## src/rtl/match_controller_pkg.sv

```systemverilog
// Shared types and constants for the match controller: FSM state encoding,
// winner codes, default frame counts and timer widths.
package game_pkg;

    typedef enum logic [2:0] {
        ST_IDLE       = 3'd0,
        ST_COUNTDOWN  = 3'd1,
        ST_FIGHT      = 3'd2,
        ST_KO         = 3'd3,
        ST_MATCH_OVER = 3'd4
    } state_e;

    localparam logic [1:0] WIN_NONE = 2'd0;
    localparam logic [1:0] WIN_P1   = 2'd1;
    localparam logic [1:0] WIN_P2   = 2'd2;
    localparam logic [1:0] WIN_DRAW = 2'd3;

    localparam int DEF_LIVES            = 3;
    localparam int DEF_STUN_FRAMES      = 30;
    localparam int DEF_COUNTDOWN_FRAMES = 180;
    localparam int DEF_KO_FRAMES        = 120;
    localparam int DEF_ROUNDS_TO_WIN    = 2;
    localparam int DEF_ROUND_FRAMES     = 5400;

    // Phase and stun timers share one width; the round timer is wider.
    localparam int TIMER_W = 8;
    localparam int ROUND_W = 13;

    // Lives never go below zero.
    function automatic logic [1:0] sat_dec2(input logic [1:0] v);
        return (v == 2'd0) ? 2'd0 : v - 2'd1;
    endfunction

endpackage

```

## src/rtl/match_controller_if.sv

```systemverilog
// Status/handshake bundle between the match controller and the player FSMs,
// hit detector and status display. time_left exists only with ROUND_TIMEOUT_EN.
interface match_controller_if;
    import game_pkg::*;

    logic       frame_tick;
    logic       start;
    logic       hit1_flag;
    logic       hit2_flag;
    logic       fight_en;
    logic       hd_clear;
    logic       stun1;
    logic       stun2;
    logic [1:0] lives1;
    logic [1:0] lives2;
    logic [1:0] wins1;
    logic [1:0] wins2;
    logic [1:0] round_num;
    logic [1:0] winner;
    logic [2:0] state_o;
`ifdef ROUND_TIMEOUT_EN
    logic [ROUND_W-1:0] time_left;
`endif

    modport master (
        output frame_tick, start, hit1_flag, hit2_flag,
        input  fight_en, hd_clear, stun1, stun2, lives1, lives2,
        input  wins1, wins2, round_num, winner, state_o
`ifdef ROUND_TIMEOUT_EN
        , input time_left
`endif
    );

    modport slave (
        input  frame_tick, start, hit1_flag, hit2_flag,
        output fight_en, hd_clear, stun1, stun2, lives1, lives2,
        output wins1, wins2, round_num, winner, state_o
`ifdef ROUND_TIMEOUT_EN
        , output time_left
`endif
    );

endinterface

```

## src/rtl/match_controller_frame_timer.sv

```systemverilog
// Loadable, non-wrapping down-counter stepped by frame_tick. A load in the
// same cycle as a tick takes priority.
module frame_timer #(
    parameter int W = 8
) (
    input  logic         clk,
    input  logic         reset,
    input  logic         load,
    input  logic [W-1:0] load_val,
    input  logic         frame_tick,
    output logic [W-1:0] count,
    output logic         zero
);

    logic [W-1:0] count_q, count_d;

    // Next count: load wins, otherwise decrement on tick and hold at zero.
    always_comb begin
        count_d = count_q;
        if (load) begin
            count_d = load_val;
        end else if (frame_tick && (count_q != '0)) begin
            count_d = count_q - W'(1);
        end
    end

    // Counter register.
    always_ff @(posedge clk or posedge reset) begin
        if (reset) begin
            count_q <= '0;
        end else begin
            count_q <= count_d;
        end
    end

    assign count = count_q;
    assign zero  = (count_q == '0);

endmodule

```

## src/rtl/match_controller.sv

```systemverilog
// Round/match sequencer: owns lives, stun timing, round wins and match end,
// gates the players through fight_en and clears the hit detector between
// rounds. Optional round clock enabled by the ROUND_TIMEOUT_EN macro.
module match_controller
    import game_pkg::*;
#(
    parameter int LIVES            = DEF_LIVES,
    parameter int STUN_FRAMES      = DEF_STUN_FRAMES,
    parameter int COUNTDOWN_FRAMES = DEF_COUNTDOWN_FRAMES,
    parameter int KO_FRAMES        = DEF_KO_FRAMES,
    parameter int ROUNDS_TO_WIN    = DEF_ROUNDS_TO_WIN
`ifdef ROUND_TIMEOUT_EN
    , parameter int ROUND_FRAMES   = DEF_ROUND_FRAMES
`endif
) (
    input logic               clk,
    input logic               reset,
    match_controller_if.slave bus
);

    localparam logic [1:0]         LIVES_V  = 2'(LIVES);
    localparam logic [1:0]         TARGET_V = 2'(ROUNDS_TO_WIN);
    localparam logic [TIMER_W-1:0] CD_V     = TIMER_W'(COUNTDOWN_FRAMES);
    localparam logic [TIMER_W-1:0] KO_V     = TIMER_W'(KO_FRAMES);
    localparam logic [TIMER_W-1:0] STUN_V   = TIMER_W'(STUN_FRAMES);

    state_e     state_q, state_d;
    logic [1:0] lives1_q, lives1_d, lives2_q, lives2_d;
    logic [1:0] wins1_q, wins1_d, wins2_q, wins2_d;
    logic [1:0] round_q, round_d, winner_q, winner_d;
    logic       fight_en_q, fight_en_d, hd_clear_q, hd_clear_d;
    logic       hit1_q, hit2_q, start_q;

    logic               phase_load, stun1_load, stun2_load;
    logic [TIMER_W-1:0] phase_val, stun1_val, stun2_val;
    logic               phase_zero, stun1_zero, stun2_zero;
    logic [TIMER_W-1:0] phase_cnt_unused, stun1_cnt_unused, stun2_cnt_unused;

    logic ev1, ev2, start_rise, restart, time_zero;

    assign ev1        = bus.hit1_flag & ~hit1_q & (state_q == ST_FIGHT);
    assign ev2        = bus.hit2_flag & ~hit2_q & (state_q == ST_FIGHT);
    assign start_rise = bus.start & ~start_q;
    assign restart    = (state_q == ST_MATCH_OVER) & start_rise;

`ifdef ROUND_TIMEOUT_EN
    logic               round_load;
    logic [ROUND_W-1:0] round_val;

    // Round clock starts on FIGHT entry, runs only in FIGHT, cleared on rematch.
    assign round_load = restart | ((state_d == ST_FIGHT) & (state_q != ST_FIGHT));
    assign round_val  = restart ? '0 : ROUND_W'(ROUND_FRAMES);

    frame_timer #(.W(ROUND_W)) u_round_timer (
        .clk        (clk),
        .reset      (reset),
        .load       (round_load),
        .load_val   (round_val),
        .frame_tick (bus.frame_tick & (state_q == ST_FIGHT)),
        .count      (bus.time_left),
        .zero       (time_zero)
    );
`else
    assign time_zero = 1'b0;
`endif

    // Next-state, score bookkeeping and timer load requests.
    always_comb begin
        state_d    = state_q;
        lives1_d   = lives1_q;
        lives2_d   = lives2_q;
        wins1_d    = wins1_q;
        wins2_d    = wins2_q;
        round_d    = round_q;
        winner_d   = winner_q;
        hd_clear_d = 1'b0;
        phase_load = 1'b0;
        phase_val  = '0;
        stun1_load = 1'b0;
        stun1_val  = '0;
        stun2_load = 1'b0;
        stun2_val  = '0;

        case (state_q)
            ST_IDLE: begin
                if (bus.start) begin
                    state_d    = ST_COUNTDOWN;
                    phase_load = 1'b1;
                    phase_val  = CD_V;
                    hd_clear_d = 1'b1;
                end
            end
            ST_COUNTDOWN: begin
                if (phase_zero) state_d = ST_FIGHT;
            end
            ST_FIGHT: begin
                if (ev1) begin
                    lives2_d   = sat_dec2(lives2_q);
                    stun2_load = 1'b1;
                    stun2_val  = STUN_V;
                end
                if (ev2) begin
                    lives1_d   = sat_dec2(lives1_q);
                    stun1_load = 1'b1;
                    stun1_val  = STUN_V;
                end
                // KO by lives outranks the round clock; double KO awards nothing.
                if ((lives1_d == 2'd0) || (lives2_d == 2'd0)) begin
                    state_d = ST_KO;
                    if ((lives2_d == 2'd0) && (lives1_d != 2'd0)) wins1_d = wins1_q + 2'd1;
                    else if ((lives1_d == 2'd0) && (lives2_d != 2'd0)) wins2_d = wins2_q + 2'd1;
                end else if (time_zero) begin
                    state_d = ST_KO;
                    if (lives1_d > lives2_d) wins1_d = wins1_q + 2'd1;
                    else if (lives2_d > lives1_d) wins2_d = wins2_q + 2'd1;
                end
                if (state_d == ST_KO) begin
                    phase_load = 1'b1;
                    phase_val  = KO_V;
                    stun1_load = 1'b1;
                    stun1_val  = '0;
                    stun2_load = 1'b1;
                    stun2_val  = '0;
                end
            end
            ST_KO: begin
                if (phase_zero) begin
                    if ((wins1_q == TARGET_V) || (wins2_q == TARGET_V)) begin
                        state_d  = ST_MATCH_OVER;
                        winner_d = (wins1_q == TARGET_V) ? WIN_P1 : WIN_P2;
                    end else if ((round_q == 2'd3) && (wins1_q == wins2_q)) begin
                        state_d  = ST_MATCH_OVER;
                        winner_d = WIN_DRAW;
                    end else begin
                        state_d    = ST_COUNTDOWN;
                        round_d    = (round_q == 2'd3) ? 2'd3 : round_q + 2'd1;
                        lives1_d   = LIVES_V;
                        lives2_d   = LIVES_V;
                        hd_clear_d = 1'b1;
                        phase_load = 1'b1;
                        phase_val  = CD_V;
                    end
                end
            end
            ST_MATCH_OVER: begin
                if (restart) begin
                    state_d    = ST_COUNTDOWN;
                    lives1_d   = LIVES_V;
                    lives2_d   = LIVES_V;
                    wins1_d    = 2'd0;
                    wins2_d    = 2'd0;
                    round_d    = 2'd1;
                    winner_d   = WIN_NONE;
                    hd_clear_d = 1'b1;
                    phase_load = 1'b1;
                    phase_val  = CD_V;
                    stun1_load = 1'b1;
                    stun2_load = 1'b1;
                end
            end
            default: state_d = ST_IDLE;
        endcase

        fight_en_d = (state_d == ST_FIGHT);
    end

    // State, score and registered-output flops; edge detectors track inputs always.
    always_ff @(posedge clk or posedge reset) begin
        if (reset) begin
            state_q    <= ST_IDLE;
            lives1_q   <= LIVES_V;
            lives2_q   <= LIVES_V;
            wins1_q    <= 2'd0;
            wins2_q    <= 2'd0;
            round_q    <= 2'd1;
            winner_q   <= WIN_NONE;
            fight_en_q <= 1'b0;
            hd_clear_q <= 1'b0;
            hit1_q     <= 1'b0;
            hit2_q     <= 1'b0;
            start_q    <= 1'b0;
        end else begin
            state_q    <= state_d;
            lives1_q   <= lives1_d;
            lives2_q   <= lives2_d;
            wins1_q    <= wins1_d;
            wins2_q    <= wins2_d;
            round_q    <= round_d;
            winner_q   <= winner_d;
            fight_en_q <= fight_en_d;
            hd_clear_q <= hd_clear_d;
            hit1_q     <= bus.hit1_flag;
            hit2_q     <= bus.hit2_flag;
            start_q    <= bus.start;
        end
    end

    frame_timer #(.W(TIMER_W)) u_phase_timer (
        .clk(clk), .reset(reset), .load(phase_load), .load_val(phase_val),
        .frame_tick(bus.frame_tick), .count(phase_cnt_unused), .zero(phase_zero)
    );

    frame_timer #(.W(TIMER_W)) u_stun1_timer (
        .clk(clk), .reset(reset), .load(stun1_load), .load_val(stun1_val),
        .frame_tick(bus.frame_tick), .count(stun1_cnt_unused), .zero(stun1_zero)
    );

    frame_timer #(.W(TIMER_W)) u_stun2_timer (
        .clk(clk), .reset(reset), .load(stun2_load), .load_val(stun2_val),
        .frame_tick(bus.frame_tick), .count(stun2_cnt_unused), .zero(stun2_zero)
    );

    assign bus.fight_en  = fight_en_q;
    assign bus.hd_clear  = hd_clear_q;
    assign bus.stun1     = ~stun1_zero;
    assign bus.stun2     = ~stun2_zero;
    assign bus.lives1    = lives1_q;
    assign bus.lives2    = lives2_q;
    assign bus.wins1     = wins1_q;
    assign bus.wins2     = wins2_q;
    assign bus.round_num = round_q;
    assign bus.winner    = winner_q;
    assign bus.state_o   = state_q;

endmodule

```

## src/flat_wrapper.sv

```systemverilog
// flat-port wrapper written by rule: the top's interface ports become plain ports
module match_controller_flat import game_pkg::*;
#(
    parameter int LIVES            = DEF_LIVES,
    parameter int STUN_FRAMES      = DEF_STUN_FRAMES,
    parameter int COUNTDOWN_FRAMES = DEF_COUNTDOWN_FRAMES,
    parameter int KO_FRAMES        = DEF_KO_FRAMES,
    parameter int ROUNDS_TO_WIN    = DEF_ROUNDS_TO_WIN

)
  (clk, reset, bus_frame_tick, bus_start, bus_hit1_flag, bus_hit2_flag, bus_fight_en, bus_hd_clear, bus_stun1, bus_stun2, bus_lives1, bus_lives2, bus_wins1, bus_wins2, bus_round_num, bus_winner, bus_state_o);
  match_controller_if bus_i ();
  input logic clk;
  input logic reset;
  input wire logic [$bits(bus_i.frame_tick)-1:0] bus_frame_tick;
  input wire logic [$bits(bus_i.start)-1:0] bus_start;
  input wire logic [$bits(bus_i.hit1_flag)-1:0] bus_hit1_flag;
  input wire logic [$bits(bus_i.hit2_flag)-1:0] bus_hit2_flag;
  output wire logic [$bits(bus_i.fight_en)-1:0] bus_fight_en;
  output wire logic [$bits(bus_i.hd_clear)-1:0] bus_hd_clear;
  output wire logic [$bits(bus_i.stun1)-1:0] bus_stun1;
  output wire logic [$bits(bus_i.stun2)-1:0] bus_stun2;
  output wire logic [$bits(bus_i.lives1)-1:0] bus_lives1;
  output wire logic [$bits(bus_i.lives2)-1:0] bus_lives2;
  output wire logic [$bits(bus_i.wins1)-1:0] bus_wins1;
  output wire logic [$bits(bus_i.wins2)-1:0] bus_wins2;
  output wire logic [$bits(bus_i.round_num)-1:0] bus_round_num;
  output wire logic [$bits(bus_i.winner)-1:0] bus_winner;
  output wire logic [$bits(bus_i.state_o)-1:0] bus_state_o;
  assign bus_i.frame_tick = bus_frame_tick;
  assign bus_i.start = bus_start;
  assign bus_i.hit1_flag = bus_hit1_flag;
  assign bus_i.hit2_flag = bus_hit2_flag;
  assign bus_fight_en = bus_i.fight_en;
  assign bus_hd_clear = bus_i.hd_clear;
  assign bus_stun1 = bus_i.stun1;
  assign bus_stun2 = bus_i.stun2;
  assign bus_lives1 = bus_i.lives1;
  assign bus_lives2 = bus_i.lives2;
  assign bus_wins1 = bus_i.wins1;
  assign bus_wins2 = bus_i.wins2;
  assign bus_round_num = bus_i.round_num;
  assign bus_winner = bus_i.winner;
  assign bus_state_o = bus_i.state_o;
  match_controller #(.LIVES(LIVES), .STUN_FRAMES(STUN_FRAMES), .COUNTDOWN_FRAMES(COUNTDOWN_FRAMES), .KO_FRAMES(KO_FRAMES), .ROUNDS_TO_WIN(ROUNDS_TO_WIN)) u_core (.clk(clk), .reset(reset), .bus(bus_i));
endmodule
```

## config.mk

```make
export PLATFORM = ihp-sg13g2
export DESIGN_NAME = match_controller_flat
export DESIGN_NICKNAME = d
export VERILOG_FILES = /design/src/rtl/match_controller_pkg.sv /design/src/rtl/match_controller_if.sv /design/src/rtl/match_controller_frame_timer.sv /design/src/rtl/match_controller.sv /design/src/flat_wrapper.sv
export SDC_FILE = /design/constraint.sdc
export NUM_CORES = 1
export LEC_CHECK = 0
export BUFFER_PORTS_ARGS = -buffer_cell sg13g2_buf_2
export CAP_MARGIN = 10
export CORE_UTILIZATION = 37
export DETAILED_ROUTE_END_ITERATION = 10
export HOLD_SLACK_MARGIN = 0.02
export PLACE_DENSITY = 0.52
export SYNTH_ARGS = -nofsm -noshare
export SYNTH_HDL_FRONTEND = slang
export SYNTH_HIERARCHICAL = 1
export SYNTH_SLANG_ARGS = --single-unit
```

## constraint.sdc

```tcl
create_clock -name clk -period 2.05 [get_ports clk]
set_input_delay 0.1025 -clock clk [delete_from_list [all_inputs] [get_ports clk]]
set_output_delay 0.1025 -clock clk [all_outputs]
set_load 0.05 [all_outputs]
```

## ihp-sg13g2_excerpts/config.mk

```make
# From ihp-sg13g2/config.mk (excerpt)
# A value set with ?= is a default, which the design's own settings replace.
export DONT_USE_CELLS += \
sg13g2_lgcp_1 \
sg13g2_sighold \
sg13g2_slgcp_1 \
sg13g2_dfrbp_2
export CORE_MARGIN ?= 17.5
export PLACE_DENSITY ?= 0.65
export MIN_ROUTING_LAYER    ?= Metal2
export MAX_ROUTING_LAYER    ?= Metal5
```

## ihp-sg13g2_excerpts/tech.lef

```lef
# From ihp-sg13g2/lef/sg13g2_tech.lef (excerpt)
LAYER Metal1
  TYPE ROUTING ;
  DIRECTION HORIZONTAL ;
  PITCH 0.42 ;
  WIDTH 0.16 ;
END Metal1
LAYER Metal2
  TYPE ROUTING ;
  DIRECTION VERTICAL ;
  PITCH 0.48 ;
  WIDTH 0.20 ;
END Metal2
LAYER Metal3
  TYPE ROUTING ;
  DIRECTION HORIZONTAL ;
  PITCH 0.42 ;
  WIDTH 0.20 ;
END Metal3
LAYER Metal4
  TYPE ROUTING ;
  DIRECTION VERTICAL ;
  PITCH 0.48 ;
  WIDTH 0.20 ;
END Metal4
LAYER Metal5
  TYPE ROUTING ;
  DIRECTION HORIZONTAL ;
  PITCH 0.42 ;
  WIDTH 0.20 ;
END Metal5
# From ihp-sg13g2/lef/sg13g2_stdcell.lef (excerpt)
SITE CoreSite
  CLASS CORE ;
  SIZE 0.48 BY 3.78 ;
END CoreSite
```

## ihp-sg13g2_excerpts/setRC.tcl

```tcl
# From ihp-sg13g2/setRC.tcl (excerpt)
# Resistance in kohm and capacitance in pF, per um of wire. Final timing uses extracted values instead.
set_layer_rc -layer Metal2 -resistance 2.53519E-03 -capacitance 1.69121E-04
set_layer_rc -layer Metal3 -resistance 1.54329E-03 -capacitance 1.82832E-04
set_layer_rc -layer Metal4 -resistance 6.31424E-04 -capacitance 1.66454E-04
set_layer_rc -layer Metal5 -resistance 6.84051E-04 -capacitance 8.57431E-05
set_wire_rc -signal -resistance 2.07259E-03 -capacitance 1.73072E-04
set_wire_rc -clock -resistance 2.48603E-03 -capacitance 1.44812E-04
```

## ihp-sg13g2_excerpts/cells.lib

```liberty
/* Parts of the Liberty data used for synthesis and timing (excerpt, values as in the source). It
   holds, for a selection of cell families, the type with the most instances after synthesis of the
   first run. It also covers part of the worst setup path after synthesis of the first run. Delay
   tables are given for some arcs of that path, cut to the rows and columns near its slews and
   loads. Of an arc's conditions, only those that set its delay on the path are kept. Everything
   else is left out. */
/* ihp-sg13g2/lib/sg13g2_stdcell_typ_1p20V_25C.lib */
library (sg13g2_stdcell_typ_1p20V_25C) {
  delay_model : table_lookup;
  capacitive_load_unit (1,pf);
  leakage_power_unit : "1pW";
  time_unit : "1ns";
  voltage_unit : "1V";
  input_threshold_pct_fall : 50;
  input_threshold_pct_rise : 50;
  nom_temperature : 25;
  nom_voltage : 1.2;
  output_threshold_pct_fall : 50;
  output_threshold_pct_rise : 50;
  slew_lower_threshold_pct_fall : 20;
  slew_lower_threshold_pct_rise : 20;
  slew_upper_threshold_pct_fall : 80;
  slew_upper_threshold_pct_rise : 80;
  operating_conditions (sg13g2_stdcell_typ_1p20V_25C) {
    process : 1;
    temperature : 25;
    voltage : 1.2;
  }
  lu_table_template (TIMING_DELAY_7x7ds1) {
    variable_1 : input_net_transition;
    variable_2 : total_output_net_capacitance;
  }
  cell (sg13g2_a21oi_1) {
    area : 9.072;
    cell_leakage_power : 114.477;
    pin (Y) {
      direction : "output";
      function : "!((A1*A2)+B1)";
    }
    pin (A1) {
      direction : "input";
      capacitance : 0.00301392;
    }
    pin (A2) {
      direction : "input";
      capacitance : 0.00304949;
    }
    pin (B1) {
      direction : "input";
      capacitance : 0.00287829;
    }
  }
  cell (sg13g2_a22oi_1) {
    area : 10.8486;
    pin (Y) {
      direction : "output";
      function : "!((A1*A2)+(B1*B2))";
      timing () {
        related_pin : "B2";
        timing_sense : negative_unate;
        timing_type : combinational;
        when : "(A1 * !A2)";
        cell_rise (TIMING_DELAY_7x7ds1) {
          index_1 ("0.0186, 0.0966");
          index_2 ("0.001, 0.0234");
          values ( \
            "0.0488768, 0.181292", \
            "0.0767183, 0.216653" \
          );
        }
      }
    }
    pin (A1) {
      direction : "input";
      capacitance : 0.00310361;
    }
    pin (A2) {
      direction : "input";
      capacitance : 0.00309569;
    }
    pin (B1) {
      direction : "input";
      capacitance : 0.00303787;
    }
    pin (B2) {
      direction : "input";
      capacitance : 0.00301539;
    }
  }
  cell (sg13g2_dfrbpq_1) {
    area : 48.9888;
    cell_leakage_power : 510.516;
    pin (Q) {
      direction : "output";
      function : "IQ";
    }
    pin (CLK) {
      direction : "input";
      capacitance : 0.00276968;
    }
    pin (D) {
      direction : "input";
      capacitance : 0.00141962;
    }
    pin (RESET_B) {
      direction : "input";
      capacitance : 0.00508666;
    }
    ff (IQ,IQN) {
      clear : "RESET_B'";
      clocked_on : "CLK";
      next_state : "D";
    }
  }
  cell (sg13g2_inv_1) {
    area : 5.4432;
    cell_leakage_power : 63.0032;
    pin (Y) {
      direction : "output";
      function : "!(A)";
    }
    pin (A) {
      direction : "input";
      capacitance : 0.00286745;
    }
  }
  cell (sg13g2_nand2_1) {
    area : 7.2576;
    cell_leakage_power : 81.2456;
    pin (Y) {
      direction : "output";
      function : "!(A*B)";
      timing () {
        related_pin : "A";
        timing_sense : negative_unate;
        timing_type : combinational;
        cell_rise (TIMING_DELAY_7x7ds1) {
          index_1 ("0.0186, 0.0966, 0.174");
          index_2 ("0.001, 0.0234, 0.039");
          values ( \
            "0.022718, 0.0868603, 0.130096", \
            "0.0437056, 0.129513, 0.174291", \
            "0.0541793, 0.163308, 0.213434" \
          );
        }
      }
    }
    pin (A) {
      direction : "input";
      capacitance : 0.00288593;
    }
    pin (B) {
      direction : "input";
      capacitance : 0.00297812;
    }
  }
  cell (sg13g2_nor4_2) {
    area : 21.7728;
    pin (Y) {
      direction : "output";
      function : "!(A+B+C+D)";
      timing () {
        related_pin : "A";
        timing_sense : negative_unate;
        timing_type : combinational;
        cell_rise (TIMING_DELAY_7x7ds1) {
          index_1 ("0.0186, 0.0966");
          index_2 ("0.001, 0.0468");
          values ( \
            "0.111204, 0.386114", \
            "0.13666, 0.41212" \
          );
        }
      }
    }
    pin (A) {
      direction : "input";
      capacitance : 0.00575888;
    }
    pin (B) {
      direction : "input";
      capacitance : 0.00571716;
    }
    pin (C) {
      direction : "input";
      capacitance : 0.00567206;
    }
    pin (D) {
      direction : "input";
      capacitance : 0.00553397;
    }
  }
  cell (sg13g2_or2_1) {
    area : 9.072;
    pin (X) {
      direction : "output";
      function : "(A+B)";
      timing () {
        related_pin : "B";
        timing_sense : positive_unate;
        timing_type : combinational;
        cell_rise (TIMING_DELAY_7x7ds1) {
          index_1 ("0.0186, 0.0966");
          index_2 ("0.001, 0.0234, 0.039, 0.0648");
          values ( \
            "0.0521907, 0.117816, 0.161141, 0.232647", \
            "0.0863646, 0.152687, 0.196159, 0.267878" \
          );
        }
      }
    }
    pin (A) {
      direction : "input";
      capacitance : 0.00246875;
    }
    pin (B) {
      direction : "input";
      capacitance : 0.00229712;
    }
  }
}
```

; Yosys cells after proc, flatten, opt, wreduce, memory -nomap -nowiden
; Cells that the tools add are included.
[word_totals]
reg_bits = 44
inputBits = 6
out_inout_bits = 19
word_cells = 158
[classes]
n_addsub = 8
n_eq_ne = 19
muxes = 73
bitwise_logic = 11
n_reduce_logical = 32
[op_table]
columns = op, n
row1 = 8-bit 2-to-1 mux, 13
row2 = 2-bit 2-to-1 mux, 25
row3 = 8-bit case mux with 4 select lines, 1
row4 = 8-bit zero test, 3
row5 = 3-bit 2-to-1 mux, 8
row6 = 8-bit nonzero test, 3
row7 = 8-bit by 1-bit subtractor with 8-bit output (second input constant), 3
row8 = 5-bit 2-to-1 mux, 4
row9 = 2-bit case mux with 2 select lines, 4
row10 = 3-bit case mux with 5 select lines, 1
row11 = 5-bit AND reduction, 3
row12 = 2-bit nonzero test, 7
row13 = 3-bit by 2-bit equality test with 1-bit output (second input constant), 4
row14 = 2-bit != test (second input constant), 6
row15 = 2-bit case mux with 3 select lines, 2
row16 = 1-bit 2-to-1 mux, 10
row17 = 2-bit zero test, 4
row18 = 4-bit AND reduction, 2
row19 = 7-bit 2-to-1 mux, 1
row20 = 2-bit by 1-bit adder with 2-bit output (second input constant), 3
row21 = 1-bit bitwise AND, 6
row22 = 2-bit equality test (second input constant), 3
row23 = 1-bit logical AND, 6
row24 = 1-bit NOT, 5
row25 = 12 further kinds, 16

; Longest topological paths before layout
; Gate-level depths: netlist of the first run.
[logic_depth]
depth_word = 13
depth_mapped = 11
ltp_nobuf = 11

; Hierarchy
; Netlist of the first run, hierarchy kept.
[modules_own_cells]
columns = mod, instances, cells_each, area_each_um2, seq_area_each_um2
row1 = frame_timer, 3, 57, 841.7, 391.9
row2 = match_controller, 1, 125, 1936.0, 979.8

; Worst setup path after synthesis of the first run
; No wires, ideal clock.
[synth_path]
path_kind = reg2reg
start = register u_core.u_phase_timer.count_q[1] (netlist: u_core/u_phase_timer/count[1])
end = register u_core.u_phase_timer.count_q[6] (netlist: u_core/u_phase_timer/count[6])
setup_time_ns = 0.128
arrival_ns = 1.606
t_required_ns = 1.922
slack_ns = 0.316
path_stages_with_launch = 12
n_path_buf = 1
period_less_slack_ns = 1.734
cell_sequence = dfrbpq_1 -> nor4_2 -> nand2_1 -> nor2_1 -> nand2_1 -> nor2_2 -> nand4_1 -> nand2_1 -> or2_1 -> buf_1 -> a21oi_1 -> a22oi_1
[synth_via]
elab_chain_len = 4
word_cells_on_any_way = 11
cone_classes = 1 x add/sub / 6 x mux / 4 x reduce/logical
[synth_lines]
columns = element, line_no
row1 = "start, declared", match_controller_frame_timer.sv:15  ; logic [W-1:0] count_q, count_d;
row2 = "start signal, assigned", match_controller_frame_timer.sv:32  ; count_q <= count_d;
row3 = 8-bit zero test *, match_controller_frame_timer.sv:37  ; assign zero = (count_q == '0);
row4 = named net u_core.phase_zero, match_controller.sv:36  ; logic phase_zero, stun1_zero, stun2_zero;
row5 = 1-bit 2-to-1 mux *, match_controller.sv:127  ; if (phase_zero) begin
row6 = 1-bit case mux with 4 select lines *, match_controller.sv:84  ; case (state_q)
row7 = named net u_core.phase_load, match_controller.sv:34  ; logic phase_load, stun1_load, stun2_load;
row8 = 8-bit 2-to-1 mux / 2-bit nonzero test (equally long branches), n/a
; The timed path passes the listed nets; every way through them passes the cells marked *. The select of a mux whose other input is x is not followed.
; A chain may end at the register's enable or synchronous reset.

; Worst setup path in the final report of the first run
[layout_path]
start = register u_core.u_phase_timer.count_q[1] (netlist: u_core/u_phase_timer/count[1])
end = register u_core.u_phase_timer.count_q[7] (netlist: u_core/u_phase_timer/count[7])
; The elaborated chain is that of the path after synthesis.

; Cells and area after synthesis of the first run, for the excerpt's cell types
[synth_cells_by_type]
columns = cell_type, n, total_area_um2
row1 = dfrbpq_1, 44, 2155.5
row2 = inv_1, 40, 217.7
row3 = nand2_1, 31, 225.0
row4 = a21oi_1, 23, 208.7
row5 = a22oi_1, 18, 195.3
row6 = nor4_2, 3, 65.3
row7 = or2_1, 2, 18.1
row8 = types not in the excerpt (26), 135, 1375.3
row9 = total, 296, 4460.9

; Slew, load and delay along the worst setup path after synthesis of the first run
; No wires, ideal clock.
[synth_launch]
path_kind = reg2reg
launch_clk_at_ns = 0.0000
[synth_arcs]
columns = cell_type, arc, edge_in_out, in_slew_ns, fanout, load_cap_pF, cell_delay_ns
row1 = dfrbpq_1, CLK->Q, rise->fall, 0.0000, 6, 0.0200, 0.1917
row2 = nor4_2, A->Y, fall->rise, 0.0688, 4, 0.0118, 0.1922
row3 = nand2_1, A->Y, rise->fall, 0.1612, 5, 0.0143, 0.1416
row4 = nor2_1, B->Y, fall->rise, 0.1132, 3, 0.0091, 0.1147
row5 = nand2_1, B->Y, rise->fall, 0.1062, 3, 0.0134, 0.1208
row6 = nor2_2, B->Y, fall->rise, 0.1305, 4, 0.0119, 0.0999
row7 = nand4_1, D->Y, rise->fall, 0.0844, 4, 0.0111, 0.1865
row8 = nand2_1, A->Y, fall->rise, 0.1604, 5, 0.0121, 0.1044
row9 = or2_1, B->X, rise->rise, 0.0838, 9, 0.0275, 0.1584
row10 = buf_1, A->X, rise->rise, 0.1200, 10, 0.0308, 0.1763
row11 = a21oi_1, B1->Y, rise->fall, 0.1338, 1, 0.0030, 0.0572
row12 = a22oi_1, B2->Y, fall->rise, 0.0482, 1, 0.0014, 0.0619
[synth_path_end]
arrival_ns = 1.6056
t_required_ns = 1.9220
slack_ns = 0.3164

==> results of run 1 <==
-- worst reg2reg max path: cells and delay by family, from the launching register on --
family | cells | stage delay, ns
flip-flops | 1 | 0.23
AND/OR/NAND/NOR | 8 | 1.18
multiplexers | 1 | 0.17
buffers and inverters | 1 | 0.15
-- what timing repair did --
item,4_1_cts,5_1_grt
gates resized for setup,0,1
endpoints found under the hold margin,3,0
endpoints found under the setup margin,0,3
hold buffers,3,0
-- worst paths after layout --
| path | from | to | slack [ns] | cells after the start |
|---|---|---|---|---|
| setup / recovery | u_core/u_phase_timer/count[1]$_DFFE_PP0P_ | u_core/u_phase_timer/count[7]$_DFFE_PP0P_ | 0.22 | 10 |
| hold / removal | bus_frame_tick | u_core/u_stun1_timer/count[0]$_DFFE_PP0P_ | 0.16 | 4 |
| setup reg to reg | u_core/u_phase_timer/count[1]$_DFFE_PP0P_ | u_core/u_phase_timer/count[7]$_DFFE_PP0P_ | 0.22 | 10 |
| hold reg to reg | u_core/bus.lives1[1]$_DFFE_PP1P_ | u_core/bus.lives1[1]$_DFFE_PP1P_ | 0.31 | 2 |
| max in group asynchronous | reset | u_core/bus.fight_en$_DFF_PP0_ | 1.53 | 3 |
| min in group asynchronous | reset | u_core/bus.lives2[1]$_DFFE_PP1P_ | 0.21 | 2 |
-- registers in the layout, summed over array words and instances, names as in the netlist, 2 cells and up --
signal and cells:
u_core/bus.wins2 2, u_core/u_stun1_timer/count 8, u_core/bus.state_o 3, u_core/bus.lives1 2, u_core/bus.wins1 2, u_core/u_stun2_timer/count 8
u_core/bus.lives2 2, u_core/bus.round_num 2, u_core/bus.winner 2, u_core/u_phase_timer/count 8
-- logic make-up after synthesis --
logic type                share of synthesized area
xor gates and xnor gates                    0.00325
other                                       0.00163
muxes                                        0.0203
DFF                                           0.483
buffers and inverters                        0.0557
AOI/OAI and AO/OA                             0.145
and+or+nand+nor                               0.291
-- power breakdown --
group / switching [mW] / internal, mW / total [mW]
Clock: 0.204 / 0.167 / 0.372
Sequential: 0.170 / 1.52 / 1.69
Combinational: 0.362 / 0.291 / 0.653
Total: 0.736 / 1.98 / 2.72
-- per-layer routing --
layer	vias to the layer above	share of wire	GRT usage	routed length [um]
Metal3	21	0.45	0.0849	3430
Metal5	-	0	0	0
Metal2	934	0.54	0.133	4110
Metal1	1146	-	-	-
Metal4	0	0.014	0	110
-- cells in the mapped netlist (4+ instances only) --
library cell	number
dfrbpq_1	44
inv_1	40
nand2_1	31
a21oi_1	23
nor2_1	20
a22oi_1	18
o21ai_1	18
nand2b_1	14
nand3_1	12
nand3b_1	11
nor3_1	9
nor2b_1	8
and2_1	6
mux2_1	5
a21o_1	4
-- per-stage QoR --
step	total power [mW]	setup slack [ns]	cell area, um^2	hold WS [ns]	util
finish	2.72	0.216	5010	0.163	0.433
global route	2.89	0.0159	5010	0.155	0.433
CTS	2.74	0.203	5010	0.150	0.432
detailed placement	2.36	0.220	4810	0.199	0.415
global placement	2.36	0.308	4810	0.199	0.415
floorplan	2.19	0.316	4530	0.135	-
-- area by class of cell --
cell class	count	area, um^2	share of cell area
Sequential cell	44	2160	0.430
Clock buffer	9	131	0.0261
Multi-Input combinational cell	207	2050	0.409
Timing Repair Buffer	40	363	0.0724
Tie cell	10	72.6	0.0145
Inverter	40	218	0.0434
Clock inverter	4	21.8	0.00434
==> qor.yml, run 1 <==
critical_path:
  max_stage_delay_ns: 0.23
  arrival_ns: 1.95
  critPathRequiredTime_ns: 2.17
  worstSetupPathType: "reg -> reg"
  cpMostUsedCell: "nand2_1"
  start_kind: "flip-flop"
  crit_slowest_cell: "dfrbpq_1"
  crit_fanout: 8
  path_cells: "nor4_2 > nand2_1 > nor2_1 > nand2_1 > nor2_2 > nand4_1 > nand2_1 > or2_1 > buf_1 > mux2_1"
  end_kind: "flip-flop"
  critical_path.top_delay_family: "simple AND/OR/NAND/NOR gates"
  critPathBufInv: 1
clock_tree:
  cts_setup_buffers: 0
  clock_sinks: 44
  htree_levels: 3
  cts.reportedPaths.clkPinSlew_ns: 0.05
  cts_root_buf: "buf_4"
  numCtsBuffers: 9
  clockBufferDepth: 2
  clock_latency_ns: 0.23
  tritoncts: "built"
die:
  initial_core_util: 0.385
  num_rows: 28
  dieArea_um2: 21000
  nWellTaps: 0
  die_h_um: 145
  core_area_um2: 11600
  fp.dieW_um: 145
  io_pins: 25
power_and_ir_drop:
  pwr_density_cell_nw_per_um2: 542
  power.leakage_nw: 427
  ir_drop_uv: 3900
route:
  dr.pass1.iters: 4
  antenna_left: 0
  vias: 2101
  routedWlPerCell_um: 21.6
  drt_wl_total_um: 7650
  drtIter0Drc: 129
  avgViaCountPerCell: 5.94
  drc: 0
cells_and_area:
  mostFrequentLayoutCells: "inv_1 (44), dfrbpq_1 (44), nand2_1 (31), buf_2 (25), a21oi_1 (23)"
  drive_above_1_share: 0.141
  final_cells: 354
  antenna_cells: 0
  nNetsFinal: 358
  fill_cells: 739
  area_growth_pct: 12.3
min_path:
  min-delay-path-class: "in -> reg"
timing:
  min_period_over_period: 0.895
  grt_setup_unrepaired: "false"
  slew_headroom: 0.895
  period_minus_slack_ns: 1.83
  fin_tns_setup_ns: 0
  hold_violations: 0
  fmax_mhz: 545
  fin_skew_ns: 0.00565
  setup_viol: 0
  tightest_slew_ns: 0.264
  drv_fanout: 0
  final_max_slew_viol_count: 0
synth:
  avgSynthCellArea_um2: 15.1
  synth.distinct_cells: 33
  netlist_area_um2: 4460
  yosysWarnings: 7
  synth_top_cell_by_area: "dfrbpq_1"
  yosysSeqAreaShare: 0.483
  netlist.area_leader.share: 0.483
  netlist_instances: 296
  synth_ff_type: "dfrbpq_1"
  synth_area_leaders: "dfrbpq_1 (48%), nand2_1 (5.0%), inv_1 (4.9%)"
  synth-seq-cells: 44
global_routing:
  grt.total_usage: 0.0530
  grt_pass1_wl_um: 12900
  grt_pass1_vias: 2192
  antenna_found_initial: 0
  grt_overflow: 0
  grt_start_max_net_pins: 9
job:
  drv_cap: 0
placement:
  port_buffers: 24
  gp_congestion: 0.484
  placed_cells: 338
  place_hpwl_um: 5710
outcome:
  outcome: "completed"
Note: power is estimated with default switching activity, not from simulation.
==> inputs of run 2 (changes only) <==
--- a/config.mk
+++ b/config.mk
@@ -10,7 +10,6 @@
 export CORE_UTILIZATION = 37
 export DETAILED_ROUTE_END_ITERATION = 10
 export HOLD_SLACK_MARGIN = 0.02
-export PLACE_DENSITY = 0.52
 export SYNTH_ARGS = -nofsm -noshare
 export SYNTH_HDL_FRONTEND = slang
 export SYNTH_HIERARCHICAL = 1
==> run 2 against run 1 <==
Against the previous run: worst hold slack worse by 0.017 ns; core utilization is essentially flat; final area down 0.11%; clock power is 1% lower; sequential share of layout area hardly changed; worst setup slack lost 0.032 ns; flip-flop and latch count did not move; register-to-register slack lost 0.03 ns; clock skew decreased by 0.0019 ns; cell count shrank 0.28%; via count down 0.57%; critical path type unchanged.
==> qor.yml, run 2 (same netlist as run 1, synthesis figures left out) <==
outcome:
  outcome: "completed"
die:
  initial_core_util: 0.385
  num_rows: 28
  nWellTaps: 0
  dieArea_um2: 21000
  io_pins: 25
  core_area_um2: 11600
  fp.dieW_um: 145
  die_h_um: 145
global_routing:
  use_metal3: 0.0775
  metal4_usage: 0
  metal2_usage: 0.131
  busiest_layer: "Metal2"
  grt_pass1_vias: 2083
  grt_start_max_net_pins: 9
  grt.total_usage: 0.0505
  grt_pass1_wl_um: 12200
  grt_overflow: 0
  antenna_found_initial: 0
cells_and_area:
  drive_above_1_share: 0.142
  antenna_cells: 0
  fin_util: 0.432
  nNetsFinal: 357
  seqCellArea_um2: 2160
  fill_cells: 738
  area_growth_pct: 12.2
  mostFrequentLayoutCells: "inv_1 (44), dfrbpq_1 (44), nand2_1 (30), buf_2 (24), a21oi_1 (23)"
  fin_area_um2: 5010
  multi_input_area_um2: 2050
placement:
  place_area_um2: 4800
  place_hpwl_um: 5560
  port_buffers: 24
  gp_congestion: 0.487
timing:
  setup_viol: 0
  slew_headroom: 0.898
  final_max_slew_viol_count: 0
  hold_violations: 0
  grt_setup_unrepaired: "false"
  min_period_over_period: 0.910
  fmax_mhz: 536
  drv_fanout: 0
  hold_ws_ns: 0.146
  tightest_slew_ns: 0.256
  fin_tns_setup_ns: 0
  period_minus_slack_ns: 1.87
  fin_skew_ns: 0.00375
route:
  dr.pass1.iters: 4
  vias: 2089
  routed-wl-metal3_um: 3240
  drtIter0Drc: 202
  wl_metal2_um: 4070
  routedWlPerCell_um: 20.9
  drt_wl_total_um: 7380
  wl_metal4_um: 73
  avgViaCountPerCell: 5.92
  drc: 0
  antenna_left: 0
clock_tree:
  cts_root_buf: "buf_4"
  clockBufferDepth: 2
  htree_levels: 3
  clock_latency_ns: 0.23
  numCtsBuffers: 9
  clock_sinks: 44
  cts.reportedPaths.clkPinSlew_ns: 0.05
  tritoncts: "built"
critical_path:
  arrival_ns: 1.97
  start_kind: "flip-flop"
  worstSetupPathType: "reg -> reg"
  end_kind: "flip-flop"
  critPathRequiredTime_ns: 2.16
  critical_path.top_delay_family: "simple AND/OR/NAND/NOR gates"
  path_cells: "nor4_2 > nand2_2 > nor2_1 > nand2_1 > nor2_2 > nand4_1 > nand2_1 > or2_1 > buf_1 > a21oi_1 > a22oi_1"
  critPathBufInv: 1
  crit_slowest_cell: "nor4_2"
  max_stage_delay_ns: 0.24
  crit_fanout: 8
  cpMostUsedCell: "nand2_1"
power_and_ir_drop:
  ir_drop_uv: 4010
  pwr_density_cell_nw_per_um2: 542
  power.leakage_nw: 426
  p_total_mw: 2.71
min_path:
  min-delay-path-class: "in -> reg"
job:
  drv_cap: 0
-- run 2: changes by cell type in the layout (fill, tap and decap cells not counted) --
| cell | previous run | this run |
|---|---|---|
| nand2_1 | 31 | 30 |
| nand2_2 | 0 | 1 |
| buf_2 | 25 | 24 |
-- run 2: worst paths after layout --
check / startpoint / depth (start not counted) / slack [ns] / endpoint
min in group asynchronous: reset / 2 / 0.21 / u_core/bus.fight_en$_DFF_PP0_
min reg2reg: u_core/bus.lives1[1]$_DFFE_PP1P_ / 2 / 0.30 / u_core/bus.lives1[1]$_DFFE_PP1P_
max: u_core/u_phase_timer/count[1]$_DFFE_PP0P_ / 11 / 0.18 / u_core/u_phase_timer/count[1]$_DFFE_PP0P_
min: bus_frame_tick / 4 / 0.15 / u_core/u_stun1_timer/count[0]$_DFFE_PP0P_
max in group asynchronous: reset / 3 / 1.53 / u_core/start_q$_DFF_PP0_
max reg2reg: u_core/u_phase_timer/count[1]$_DFFE_PP0P_ / 11 / 0.18 / u_core/u_phase_timer/count[1]$_DFFE_PP0P_
-- run 2: tightest hold or removal path: stages --
cell	delay (ns)
buf_2	0.08
inv_1	0.04
a21oi_1	0.08
a22oi_1	0.05
-- run 2: metal layers --
metal,up-vias,share of wire
Metal5,-,0
Metal4,0,0.0099
Metal3,15,0.44
Metal2,931,0.55
Metal1,1143,-
-- run 2: cell type report --
class	instances	area share
multi-input combinational	207	0.410
clock buffer	9	0.0261
timing repair buffer	39	0.0707
inverter	40	0.0435
clock inverter	4	0.00435
tie	10	0.0145
sequential	44	0.431
-- run 2: stage by stage --
step                setup WS, ns  cells
finish                     0.184    353
global route             0.00395    353
CTS                        0.134    353
detailed placement         0.162    337
global placement           0.243    337
floorplan                  0.316    305
-- run 2: repair_timing --
item	4_1_cts	5_1_grt
setup endpoints to repair	0	6
hold buffers	3	0
gates resized for setup	0	1
endpoints found under the hold margin	3	0
setup buffers	0	0
-- run 2: where the power goes --
part | internal (mW) | switching [mW]
combinational | 0.291 | 0.360
sequential | 1.52 | 0.174
clock | 0.167 | 0.199
total | 1.98 | 0.733
